==> src/rtl/matrix_pkg.sv <==
// Shared types and helpers for the 5x7 LED matrix scan path.
// Holds default geometry, capture FSM states and the column strobe decoder.
package matrix_pkg;

  localparam int N_COLS_DEF = 7;
  localparam int N_ROWS_DEF = 5;
  localparam int MAX_COLS   = 16;
  localparam int IDX_W      = 4;

  typedef enum logic [1:0] {
    SYNC,
    CAPTURE,
    PUBLISH
  } state_t;

  typedef struct packed {
    logic             valid;
    logic             idle;
    logic [IDX_W-1:0] index;
  } col_dec_t;

  // Unused upper strobes must be tied high by the caller.
  function automatic col_dec_t onehot_n_decode(
    input logic [MAX_COLS-1:0] col_n
  );
    col_dec_t d;
    int lows;
    d    = '0;
    lows = 0;
    for (int i = 0; i < MAX_COLS; i++) begin
      if (!col_n[i]) begin
        lows++;
        d.index = IDX_W'(i);
      end
    end
    d.idle  = (lows == 0);
    d.valid = (lows == 1);
    return d;
  endfunction

endpackage

==> src/rtl/scan_settle_filter.sv <==
// Synchroniser, change detector and settle counter for col_n/row.
// Ports: col_n,row in; stable_pulse, col_valid, col_idle, col_idx, row_s out.
module scan_settle_filter
  import matrix_pkg::*;
#(
  parameter int N_COLS = N_COLS_DEF,
  parameter int N_ROWS = N_ROWS_DEF,
  parameter int SETTLE = 2
) (
  input  logic              clk,
  input  logic              rst_n,
  input  logic [N_COLS-1:0] col_n,
  input  logic [N_ROWS-1:0] row,
  output logic              stable_pulse,
  output logic              col_valid,
  output logic              col_idle,
  output logic [IDX_W-1:0]  col_idx,
  output logic [N_ROWS-1:0] row_s
);

  localparam int W = N_COLS + N_ROWS;
  localparam logic [3:0] CNT_MAX = 4'(SETTLE - 1);
  localparam logic [W-1:0] IDLE =
    {{N_COLS{1'b1}}, {N_ROWS{1'b0}}};

  logic [W-1:0] s1, s2, prev;
  logic [3:0]   cnt;
  logic         accepted;
  logic         same;
  logic         col_chg;
  col_dec_t     dec;

  assign same    = (s2 == prev);
  assign col_chg = (s2[W-1:N_ROWS] != prev[W-1:N_ROWS]);

  // One acceptance per column visit; a row change alone does not rearm.
  assign stable_pulse =
    same && (cnt == CNT_MAX) && !accepted;

  assign dec = onehot_n_decode(
    {{(MAX_COLS-N_COLS){1'b1}}, s2[W-1:N_ROWS]});

  assign col_valid = dec.valid;
  assign col_idle  = dec.idle;
  assign col_idx   = dec.index;
  assign row_s     = s2[N_ROWS-1:0];

  // Sync flops reset to the idle pattern so reset is not seen as a strobe.
  always_ff @(posedge clk or negedge rst_n) begin
    if (!rst_n) begin
      s1       <= IDLE;
      s2       <= IDLE;
      prev     <= IDLE;
      cnt      <= '0;
      accepted <= 1'b0;
    end else begin
      s1   <= {col_n, row};
      s2   <= s1;
      prev <= s2;
      if (!same)
        cnt <= '0;
      else if (cnt != CNT_MAX)
        cnt <= cnt + 4'd1;
      if (col_chg)
        accepted <= 1'b0;
      else if (stable_pulse)
        accepted <= 1'b1;
    end
  end

endmodule

==> src/rtl/matrix_scan_capture.sv <==
// Rebuilds a full LED matrix frame from the scan strobes and row lines.
// Ports: col_n,row in; frame/frame_valid/frame_ready handshake; scan_err, overrun.
module matrix_scan_capture
  import matrix_pkg::*;
#(
  parameter int N_COLS = N_COLS_DEF,
  parameter int N_ROWS = N_ROWS_DEF,
  parameter int SETTLE = 2
) (
  input  logic                     clk,
  input  logic                     rst_n,
  input  logic [N_COLS-1:0]        col_n,
  input  logic [N_ROWS-1:0]        row,
  output logic [N_COLS*N_ROWS-1:0] frame,
  output logic                     frame_valid,
  input  logic                     frame_ready,
  output logic                     scan_err,
  output logic                     overrun
);

  localparam int FW = N_COLS * N_ROWS;
  localparam logic [IDX_W-1:0] LAST = IDX_W'(N_COLS - 1);

  logic              stable;
  logic              c_valid;
  logic              c_idle;
  logic [IDX_W-1:0]  c_idx;
  logic [N_ROWS-1:0] row_s;

  state_t           state;
  logic [IDX_W-1:0] expected;
  logic [FW-1:0]    shadow;
  logic             hit;
  logic             again;

  scan_settle_filter #(
    .N_COLS (N_COLS),
    .N_ROWS (N_ROWS),
    .SETTLE (SETTLE)
  ) u_filter (
    .clk          (clk),
    .rst_n        (rst_n),
    .col_n        (col_n),
    .row          (row),
    .stable_pulse (stable),
    .col_valid    (c_valid),
    .col_idle     (c_idle),
    .col_idx      (c_idx),
    .row_s        (row_s)
  );

  assign hit   = c_valid && (c_idx == expected);
  assign again = c_valid && (c_idx == expected - 1'b1);

  always_ff @(posedge clk or negedge rst_n) begin
    if (!rst_n) begin
      state       <= SYNC;
      expected    <= '0;
      shadow      <= '0;
      frame       <= '0;
      frame_valid <= 1'b0;
      scan_err    <= 1'b0;
      overrun     <= 1'b0;
    end else begin
      scan_err <= 1'b0;
      if (frame_valid && frame_ready)
        frame_valid <= 1'b0;
      unique case (state)
        SYNC: begin
          if (stable) begin
            if (!c_valid && !c_idle) begin
              scan_err <= 1'b1;
            end else if (c_valid && c_idx == '0) begin
              shadow[N_ROWS-1:0] <= row_s;
              expected <= IDX_W'(1);
              state    <= CAPTURE;
            end
          end
        end
        CAPTURE: begin
          if (stable && !c_idle) begin
            unique case (1'b1)
              hit: begin
                shadow[c_idx*N_ROWS +: N_ROWS] <= row_s;
                expected <= expected + 1'b1;
                if (c_idx == LAST)
                  state <= PUBLISH;
              end
              again: ;
              default: begin
                scan_err <= 1'b1;
                expected <= '0;
                state    <= SYNC;
              end
            endcase
          end
        end
        PUBLISH: begin
          // A consumer taking the old frame this cycle frees the slot.
          if (!frame_valid || frame_ready) begin
            frame       <= shadow;
            frame_valid <= 1'b1;
          end else begin
            overrun <= 1'b1;
          end
          expected <= '0;
          state    <= SYNC;
        end
        default: state <= SYNC;
      endcase
    end
  end

endmodule

==> config.mk <==
export PLATFORM = ihp-sg13g2
export DESIGN_NAME = matrix_scan_capture
export DESIGN_NICKNAME = d
export VERILOG_FILES = /design/src/rtl/matrix_pkg.sv /design/src/rtl/scan_settle_filter.sv /design/src/rtl/matrix_scan_capture.sv
export SDC_FILE = /design/constraint.sdc
export NUM_CORES = 1
export LEC_CHECK = 0
export BUFFER_PORTS_ARGS = -buffer_cell sg13g2_buf_1
export CAP_MARGIN = 20
export CELL_PAD_IN_SITES_DETAIL_PLACEMENT = 2
export CELL_PAD_IN_SITES_GLOBAL_PLACEMENT = 2
export CORE_MARGIN = 25
export CORE_UTILIZATION = 45
export DETAILED_ROUTE_END_ITERATION = 16
export PLACE_DENSITY_LB_ADDON = 0.1
export SYNTH_ARGS = -nofsm -noshare
export SYNTH_HDL_FRONTEND = slang
export SYNTH_HIERARCHICAL = 1
export SYNTH_SLANG_ARGS = --single-unit
==> constraint.sdc <==
create_clock -name clk -period 3.6 [get_ports clk]
set_input_delay 0.36 -clock clk [delete_from_list [all_inputs] [get_ports clk]]
set_output_delay 0.36 -clock clk [all_outputs]
set_load 0.01 [all_outputs]
==> impl_results.md, run 1 <==
- Pins over their slew limit: 0
- Status: finished, violations left
- Worst path cell trace: xnor2_1, xnor2_1, xnor2_1, xor2_1, and2_1, nand3b_1, nor4_1, nand3b_1, mux2_1
- Worst r2r src: u_filter/s2[8]
- Crit-path slowest cell: nand3b_1
- Initial antenna violation count: 0
- DRT antenna net count: 0
- Area of the mapped netlist: 0.00906 sq mm
- # setup viols final: 0
- Worst Max-Slew Pin Slew: 713 ps
- Routed WL per cell: 32.8 microns
- Clk sinks: 120
- Top post-synthesis cells by area: dfrbpq_1 (65%), mux2_1 (12%), xor2_1 (3.0%)
- Fin. Hold Viols: 0
- CP arrival: 2710 ps
- Post-synth top area cell: dfrbpq_1
- Setup ws final: 1130 ps
- Port Buffers: 52
- Top Ports: 53
- Synth Warn #: 4
- Worst setup EP type: flip-flop
- Global-route usage over all layers: 0.0640
- Die Wd: 192 microns
- Area Overhead vs Synth: 21.5%
- Register area share after synthesis: 0.649
- CP most frequent cell: xnor2_1
- Postcts setup bufs: 0
- Clk slew on worst S/H paths: 20 ps
- Hpwl dp: 11700 microns
- CTS tree: done
- Setup TNS Final: 0 ps
- Crit path largest cell delay: 520 ps
- Hold_ws: 84.9 ps
- DR vias: 3156
- Routed vias/inst: 6.16
- Failing checks: fanout limit
- Slew headroom: 0.716
- Worst setup startpoint: u_filter/s2[8]
- Sequential Area: 0.00588 sq mm
- Max Fclk: 0.404 GHz
- Num CTS Buffers: 49
- Max clock buf depth: 3
- Routability Congestion: 0.510
- Drt drc: 0
- Worst EP required: 3840 ps
- GRT Residual Overflow: 0
- Avg Cell Area, Syn: 23.0 sq um
- First-pass DRT Iterations: 4
- Post-Route WL: 16800 microns
- Reg2Reg Setup Slack: 1130 ps
- Vias in the first global route: 3633
- Root Buffer: buf_8
- Layout Nets: 521
- Place WS: 1170 ps
- PD cells: 340 mW/mm^2
- Chip height: 192 microns
- Period utilization: 0.687
- Reg-to-Reg End: shadow[22]
- Tapcells: 0
- Min-Delay Path Class: primary input to flip-flop
- Fin crit period: 2470 ps
- Largest net degree at the start of global routing: 17
- Post_cts resized: 0
- Starting Density: 0.459
- Synth cell types: 35
- Final core utilization: 0.557
- Max capacitance violation total: 0
- Top cell type's share of synthesized area: 0.649
- Max VDD drop: 15400 uV
- Core Region: 0.0197 sq mm
- DRT iter0 DRCs: 98
- Startpoint types: flip-flop
- Worst Setup Path Type: flip-flop to flip-flop
- CTS H-tree lvls: 5
- Max-fanout violation count: 1
- # diodes: 0
- Layout cell share with drive strength beyond 1: 0.117
- R2R depth: 9
- # rows: 37
- Die area: 0.0368 sq mm
- Post-Syn Nets: 408
- Post-CTS Hold Buffers: 0
- First-pass GRT wire length: 26500 microns
- Setup repair after global routing missed its margin: no
- Area of the multi-input gates: 0.00288 sq mm
- Yosys reg bits: 120
- Crit path max fanout: 7
- Setup crit end: shadow[22]
- Commonest cells after routing, fill and taps aside: dfrbpq_1 (120), buf_1 (82), mux2_1 (61)
- Fillers: 1117
- Static Leak: 0.614 uW
- Worst-Skew Late Latency: 360 ps
- Commonest non-fill, non-tap cell in the layout: dfrbpq_1
- Cells after Synth: 393
- Clock Skews: 6.62 ps
## layer usage
| layer | vias up | wire [microns] | GRT usage |
|---|---|---|---|
| Metal3 | 2 | 6820 | 0.0932 |
| Metal1 | 1674 | - | - |
| Metal4 | 0 | 2 | 0 |
| Metal2 | 1480 | 9950 | 0.172 |
| Metal5 | - | 0 | 0 |
## critical path: cells and delay by family, from the launching register on
kind          cells  cell delay [ps]
xor+xnor          4              630
mux               1              230
simple gates      4             1240
flops             1              250
## synth_stat cells (all sizes together)
cell type,n
buf,21
and4,1
nor3,7
or4,2
or2,6
nand3b,2
xor2,19
or3,2
a21o,2
xnor2,5
nor2,20
nand2b,9
dfrbpq,120
tielo,1
mux2,62
a21oi,10
nor4,5
nand3,15
nand4,11
and2,4
nand2,26
nor2b,11
a22oi,1
inv,15
o21ai,16
## final cells by class
type / count / area share
sequential: 120 / 0.534
multi-input combinational: 236 / 0.262
clock buffer: 49 / 0.137
timing repair buffer: 83 / 0.0549
inverter: 15 / 0.00742
clock inverter: 8 / 0.00396
tie: 1 / 0.000660
## how the worst min path moves through the flow
stage	end	start	cells after the start
after floorplan	u_filter/s2[0]	u_filter/s1[0]	0
after global placement	u_filter/s2[2]	u_filter/s1[2]	0
after global routing	u_filter/s1[3]	row[3]	1
after detailed placement	u_filter/s2[6]	u_filter/s1[6]	0
after CTS	u_filter/s1[0]	row[0]	1
final	u_filter/s1[0]	row[0]	1
## kinds of logic (layout without fill, tap and decap cells)
group	count (synthesis)	in the layout	share of synthesized area
mux	62	62	0.124
xor+xnor	24	24	0.0385
compound gates	29	29	0.0301
flops	120	120	0.649
buf+inv	36	155	0.0321
other cells	1	1	0.000801
simple gates	121	121	0.125
## metrics by stage
stage               std cells  total power, uW  area (sq um)
global placement          455             1900          9450
CTS                       512             3760         11000
floorplan                 393             1870          9060
detailed placement        455             1900          9450
finish                    512             3740         11000
global route              512             3830         11000
## registers in the layout, indices dropped and copies added, names as in the netlist
signal,count
frame,35
state,2
overrun,1
frame_valid,1
u_filter/cnt,4
scan_err,1
u_filter/accepted,1
u_filter/s2,12
expected,4
shadow,35
u_filter/prev,12
u_filter/s1,12
## where the power goes
part	switching [uW]	internal (uW)
clock network	524	1320
logic	44.5	24.3
registers	12.2	1810
total	581	3160
No activity file was read; power rests on OpenSTA's default activity.
==> run 2, diff against run 1 <==
--- a/config.mk
+++ b/config.mk
@@ -10,7 +10,7 @@
 export CELL_PAD_IN_SITES_DETAIL_PLACEMENT = 2
 export CELL_PAD_IN_SITES_GLOBAL_PLACEMENT = 2
 export CORE_MARGIN = 25
-export CORE_UTILIZATION = 45
+export CORE_UTILIZATION = 42
 export DETAILED_ROUTE_END_ITERATION = 16
 export PLACE_DENSITY_LB_ADDON = 0.1
 export SYNTH_ARGS = -nofsm -noshare
==> constraint.sdc (replaced) <==
create_clock -name clk -period 2.35 [get_ports clk]
set_input_delay 0.235 -clock clk [delete_from_list [all_inputs] [get_ports clk]]
set_output_delay 0.235 -clock clk [all_outputs]
set_load 0.01 [all_outputs]
==> run 2 against run 1 <==
The flow still finishes with violations (fanout limit). Clock-buffer cell count unchanged. Die area up 5.3%. Combinational power up 82%. Worst hold slack better by 28 ps. Routed wire length up 1.7%. Critical path depth up 2. Largest cell class unchanged.
==> impl_results.md, run 2 (synthesized netlist as in run 1, its figures left out) <==
- First-pass GRT wire length: 27100 microns (+2.3%)
- Setup TNS Final: 0 ps (unchanged)
- Worst EP required: 2590 ps (-1250 ps)
- R2R depth: 11 (+2)
- Starting Density: 0.432 (-0.0268)
- First-pass DRT Iterations: 4 (unchanged)
- Clock Skews: 10.6 ps (+3.99 ps)
- # diodes: 0 (unchanged)
- Clk slew on worst S/H paths: 20 ps (about the same)
- Root Buffer: buf_8
- Pins over their slew limit: 0 (unchanged)
- Setup repair after global routing missed its margin: no
- Largest regs: frame: 35 flops, shadow: 35 flops
- GRT Residual Overflow: 0 (unchanged)
- Global-route usage over all layers: 0.0616 (-0.00244)
- Worst setup EP type: flip-flop
- Crit path max fanout: 7 (unchanged)
- Routability Congestion: 0.508 (-0.37%)
- Max capacitance violation total: 0 (unchanged)
- Layout cell share with drive strength beyond 1: 0.113 (-0.00380)
- Die area: 0.0387 sq mm (+5.3%)
- Clk sinks: 120 (unchanged)
- Fin. Hold Viols: 0 (unchanged)
- DRT antenna net count: 0 (unchanged)
- Hold Crit Depth: 3 (+2)
- Max Fclk: 0.472 GHz (+17%)
- # setup viols final: 0 (unchanged)
- Reg2Reg Setup Slack: 230 ps (-900 ps)
- Min-Delay Path Class: primary input to flip-flop
- Hold_ws: 113 ps (+27.9 ps)
- Placed cells: 468 (+2.9%)
- CTS tree: done
- CP arrival: 2360 ps (-350 ps)
- Chip height: 197 microns (+2.6%)
- Area Overhead vs Synth: 25.0%
- Core Region: 0.0210 sq mm (+6.2%)
- Largest net degree at the start of global routing: 17 (unchanged)
- Drt drc: 0 (unchanged)
- Worst Setup Path Type: flip-flop to flip-flop
- Vias in the first global route: 3756 (+3.4%)
- CTS H-tree lvls: 5 (unchanged)
- Failing checks: fanout limit
- Static Leak: 0.679 uW (+11%)
- Startpoint types: flip-flop
- Post-Route WL: 17100 microns (+1.7%)
- Die Wd: 197 microns (+2.6%)
- Hpwl dp: 11900 microns (+2.0%)
- Worst setup startpoint: u_filter/s2[9]
- DR vias: 3275 (+3.8%)
- Routed vias/inst: 6.09 (-1.2%)
- Commonest non-fill, non-tap cell in the layout: dfrbpq_1
- Status: finished, violations left
- Layout Nets: 547 (+5.0%)
- Max-fanout violation count: 1 (unchanged)
- Max VDD drop: 5620 uV (-63%)
- Worst r2r src: u_filter/s2[9]
- Port Buffers: 52 (unchanged)
- Worst Max-Slew Pin Slew: 304 ps (-409 ps)
- Top Ports: 53 (unchanged)
- Initial antenna violation count: 0 (unchanged)
- Max clock buf depth: 3 (unchanged)
- Fin crit period: 2120 ps (-355 ps)
- Post-Layout Cell Count: 538 (+5.1%)
- Worst-Skew Late Latency: 370 ps (about the same)
- Tapcells: 0 (unchanged)
- Setup crit end: shadow[25]
- # rows: 38 (+2.7%)
- PD cells: 506 mW/mm^2 (+49%)
- Reg-to-Reg End: shadow[25]
- Routed WL per cell: 31.7 microns (-3.2%)
- Period utilization: 0.901 (+0.214)
- Commonest cells after routing, fill and taps aside: dfrbpq_1 (120), buf_1 (95), mux2_1 (61)
- DRT iter0 DRCs: 136 (+39%)
- Slew headroom: 0.879 (+0.163)
- Num CTS Buffers: 49 (unchanged)
-- run 2: cell count changes in the layout (fill, tap and decap cells not counted) --
cell           change
buf_8              +1
buf_1             +13
dlygate4sd3_1     +12
buf_4              +1
buf_2              -1
-- run 2: power breakdown --
part | internal (uW) | switching, uW
sequential | 2780 | 13.8
clock | 2020 | 788
combinational | 49.7 | 74.9
total | 4850 | 877
-- run 2: how the worst min path moves through the flow --
stage	endpoint	start	slack (ps)
after CTS	overrun	frame_ready	110
after floorplan	u_filter/s2[0]	u_filter/s1[0]	180
after global placement	u_filter/s2[6]	u_filter/s1[6]	190
final	overrun	frame_ready	110
after detailed placement	u_filter/s2[8]	u_filter/s1[8]	190
after global routing	overrun	frame_ready	110
-- run 2: timing repair --
action / in CTS / in global routing
setup buffers: 0 / 1
endpoints found under the hold margin: 12 / 0
resized for setup: 0 / 0
endpoints found under the setup margin: 0 / 5
hold buffers: 12 / 0
-- run 2: cell type report --
type | count | area [sq um]
Multi-Input combinational cell | 236 | 2880
Inverter | 15 | 81.6
Fill cell | 1178 | 9640
Tie cell | 1 | 7.26
Clock buffer | 49 | 1500
Sequential cell | 120 | 5880
Timing Repair Buffer | 109 | 924
Clock inverter | 8 | 43.5
-- run 2: critical path, stage by stage, from the launching register on --
cell and delay (ps):
dfrbpq_1 260, xor2_1 130, nor4_2 200, nand4_1 160
or2_1 160, nor2_2 110, nand2b_1 120, nor2b_1 90
nand4_1 270, nor3_2 120, buf_1 190, mux2_1 200
-- run 2: stage by stage --
step                power, uW  setup WS [ps]  area, sq um  utilization
detailed placement       2920            187         9550        0.456
CTS                      5760            159        11300        0.539
global route             5890           64.6        11300        0.540
finish                   5730            232        11300        0.540
floorplan                2870            322         9060            -
global placement         2920            347         9550        0.456
-- run 2: layer usage --
metal	vias up	GRT usage	share of wire	routed length, microns
Metal5	-	0	0	0
Metal1	1732	-	-	-
Metal2	1525	0.163	0.58	9930
Metal3	18	0.0909	0.41	7060
Metal4	0	0.000569	0.0046	78
==> run 3, diff against run 2 <==
--- a/config.mk
+++ b/config.mk
@@ -5,12 +5,13 @@
 export SDC_FILE = /design/constraint.sdc
 export NUM_CORES = 1
 export LEC_CHECK = 0
+export ABC_AREA = 1
 export BUFFER_PORTS_ARGS = -buffer_cell sg13g2_buf_1
 export CAP_MARGIN = 20
 export CELL_PAD_IN_SITES_DETAIL_PLACEMENT = 2
 export CELL_PAD_IN_SITES_GLOBAL_PLACEMENT = 2
 export CORE_MARGIN = 25
-export CORE_UTILIZATION = 42
+export CORE_UTILIZATION = 40
 export DETAILED_ROUTE_END_ITERATION = 16
 export PLACE_DENSITY_LB_ADDON = 0.1
 export SYNTH_ARGS = -nofsm -noshare
==> run 3 against run 2 <==
The run still ends with fanout limit unresolved. Register-to-register slack got worse by 70 ps. Global-route usage is 0.15 points lower. Critical endpoint is now shadow[18]. Critical path depth rose by 11.
==> impl_results.md, run 3 <==
- PD cells: 497 mW/mm^2 (-1.8%)
- Yosys reg bits: 120 (unchanged)
- Min-Delay Path Class: primary input to flip-flop
- Vias in the first global route: 4039 (+7.5%)
- Global-route usage over all layers: 0.0601 (-0.00152)
- DR vias: 3572 (+9.1%)
- Max clock buf depth: 3 (unchanged)
- Clock Skews: 5.88 ps (-4.73 ps)
- Max Fclk: 0.458 GHz (-3.0%)
- Area of the mapped netlist: 0.00908 sq mm (+0.30%)
- Routed WL per cell: 27.8 microns (-13%)
- Worst Setup Path Type: flip-flop to flip-flop
- Cells after Synth: 475 (+21%)
- Worst setup EP type: flip-flop
- Post-synth top area cell: dfrbpq_1
- Clk sinks: 120 (unchanged)
- Routability Congestion: 0.472 (-7.0%)
- Root Buffer: buf_8
- First-pass DRT Iterations: 4 (unchanged)
- Startpoint types: flip-flop
- Initial antenna violation count: 0 (unchanged)
- Max VDD drop: 2810 uV (-50%)
- Register area share after synthesis: 0.647 (-0.00195)
- Starting Density: 0.410 (-0.0220)
- Setup ws final: 166 ps (-65.7 ps)
- Die Wd: 201 microns (+2.0%)
- Largest net degree at the start of global routing: 17 (unchanged)
- Avg Cell Area, Syn: 19.1 sq um (-17%)
- Status: finished, violations left
- Final Cell Area: 0.0114 sq mm (+0.75%)
- Period utilization: 0.929 (+0.0280)
- # rows: 39 (+2.6%)
- Routed vias/inst: 5.75 (-5.5%)
- Worst-Skew Late Latency: 370 ps (about the same)
- Top Ports: 53 (unchanged)
- Synth cell types: 27 (-23%)
- Area Overhead vs Synth: 25.5%
- Chip height: 201 microns (+2.0%)
- CTS H-tree lvls: 5 (unchanged)
- Commonest cells after routing, fill and taps aside: dfrbpq_1 (117), nand2_1 (97), buf_1 (87)
- Synth cell count leaders: dfrbpq_1 (120), nand2_1 (99), inv_1 (46)
- DP Area: 0.00957 sq mm (+0.23%)
- Max-fanout violation count: 1 (unchanged)
- Most frequent cell after synthesis: dfrbpq_1
- # setup viols final: 0 (unchanged)
- Post-Syn Nets: 490 (+20%)
- Hpwl dp: 12700 microns (+6.0%)
- CTS tree: done
- Synth Flop Type: dfrbpq_1
- Tapcells: 0 (unchanged)
- DRT antenna net count: 0 (unchanged)
- Fin crit period: 2180 ps (+65.7 ps)
- Layout cell share with drive strength beyond 1: 0.124 (+0.0106)
- Failing checks: fanout limit
- Setup TNS Final: 0 ps (unchanged)
- Num CTS Buffers: 49 (unchanged)
- First-pass GRT wire length: 27200 microns (+0.58%)
- Fin. Hold Viols: 0 (unchanged)
- Post-Route WL: 17200 microns (+1.0%)
- Layout Nets: 630 (+15%)
- CP arrival: 2420 ps (+60 ps)
- Static Leak: 0.738 uW (+8.8%)
- Top post-synthesis cells by area: dfrbpq_1 (65%), nand2_1 (7.9%), mux2_1 (5.0%)
- DRT iter0 DRCs: 177 (+30%)
- Top cell type's share of synthesized area: 0.647 (-0.00195)
- Clk slew on worst S/H paths: 20 ps (about the same)
- Commonest non-fill, non-tap cell in the layout: dfrbpq_1
- # diodes: 0 (unchanged)
- Worst EP required: 2590 ps (about the same)
- Worst Max-Slew Pin Slew: 541 ps (+237 ps)
- Reg2Reg Setup Slack: 170 ps (-70 ps)
- Place WS: -30.9 ps (-218 ps)
- Pins over their slew limit: 0 (unchanged)
- Largest regs: frame: 35 flops, shadow: 35 flops
- Crit path max fanout: 5 (-2)
- Drt drc: 0 (unchanged)
- Core Region: 0.0221 sq mm (+5.7%)
- GRT Residual Overflow: 0 (unchanged)
- Slew headroom: 0.784 (-0.0944)
- Port Buffers: 52 (unchanged)
- Max capacitance violation total: 0 (unchanged)
- Synth Warn #: 4 (unchanged)
- Die area: 0.0403 sq mm (+4.0%)
==> run 3: changes by cell type after synthesis, moves of 8 or more <==
cell	change
o21ai_1	+9
nand3_1	+19
nor2_1	+11
nand2_1	+73
mux2_1	-36
inv_1	+31
xor2_1	-12
nand2_2	+8
==> run 3: area by class of cell <==
| class | count | area [sq um] |
|---|---|---|
| multi-input combinational | 288 | 2780 |
| clock inverter | 8 | 43.5 |
| inverter | 49 | 278 |
| timing repair buffer | 106 | 911 |
| sequential | 120 | 5880 |
| tie | 1 | 7.26 |
| fill | 1332 | 10700 |
| clock buffer | 49 | 1500 |
==> run 3: stage by stage <==
stage,std cells,utilization,power [uW],hold slack [ps]
2_1_floorplan,475,-,2810,184
3_3_place_gp,547,0.432,2850,184
3_5_place_dp,547,0.432,2860,185
4_1_cts,618,0.512,5700,85.8
5_1_grt,621,0.515,5830,99.4
6_report,621,0.515,5660,97.3
==> run 3: critical path, cell delays in order (launching register included) <==
cell,delay (ps)
dfrbpq_2,210
nand2_2,80
nand3_1,90
nand2_1,90
nand2_2,50
nand3_1,140
nand2_2,80
nand2_2,60
nand3_1,60
nand2_1,70
nor2b_2,90
inv_2,50
a21oi_1,80
nand2_1,80
nor2_2,90
nand3_1,140
nor2_2,110
buf_2,110
buf_1,80
nand2_2,90
buf_1,100
nor2_1,70
a21oi_1,50
==> run 3: worst paths after layout <==
path / startpoint / cells after the start / endpoint
worst min register to register: u_filter/s1[2] / 0 / u_filter/s2[2]
min in group asynchronous: rst_n / 1 / frame[26]
worst min-delay path: frame_ready / 3 / frame_valid
worst max register to register: u_filter/s2[6] / 22 / shadow[18]
max in group asynchronous: rst_n / 4 / shadow[28]
worst max-delay path: u_filter/s2[6] / 22 / shadow[18]
==> run 3: timing repair <==
action,in CTS,in global routing
pin swaps,1,2
setup endpoints to repair,5,34
hold buffers,12,0
setup buffers,2,3
gates cloned,0,0
endpoints found under the hold margin,12,0
resized for setup,1,12
==> run 3: layer usage <==
layer / GRT usage / vias to the layer above / routed length (microns)
Metal1: - / 1930 / -
Metal5: 0 / - / 0
Metal2: 0.155 / 1622 / 9830
Metal3: 0.0919 / 20 / 7330
Metal4: 0 / 0 / 76
==> run 3: cell families (layout without fill, tap and decap cells) <==
group | count (synthesis) | after routing | synth area share
muxes | 25 | 25 | 0.0499
other | 1 | 1 | 0.000799
buffers and inverters | 66 | 212 | 0.0481
and+or+nand+nor | 202 | 202 | 0.181
AOI/OAI and AO/OA | 42 | 42 | 0.0425
DFF | 120 | 120 | 0.647
xor gates and xnor gates | 19 | 19 | 0.0304
==> run 3: power by group <==
group / switching [uW] / total [uW] / internal [uW]
registers: 12.9 / 2740 / 2720
logic: 72.7 / 115 / 42.6
clock network: 785 / 2810 / 2020
total: 871 / 5660 / 4790
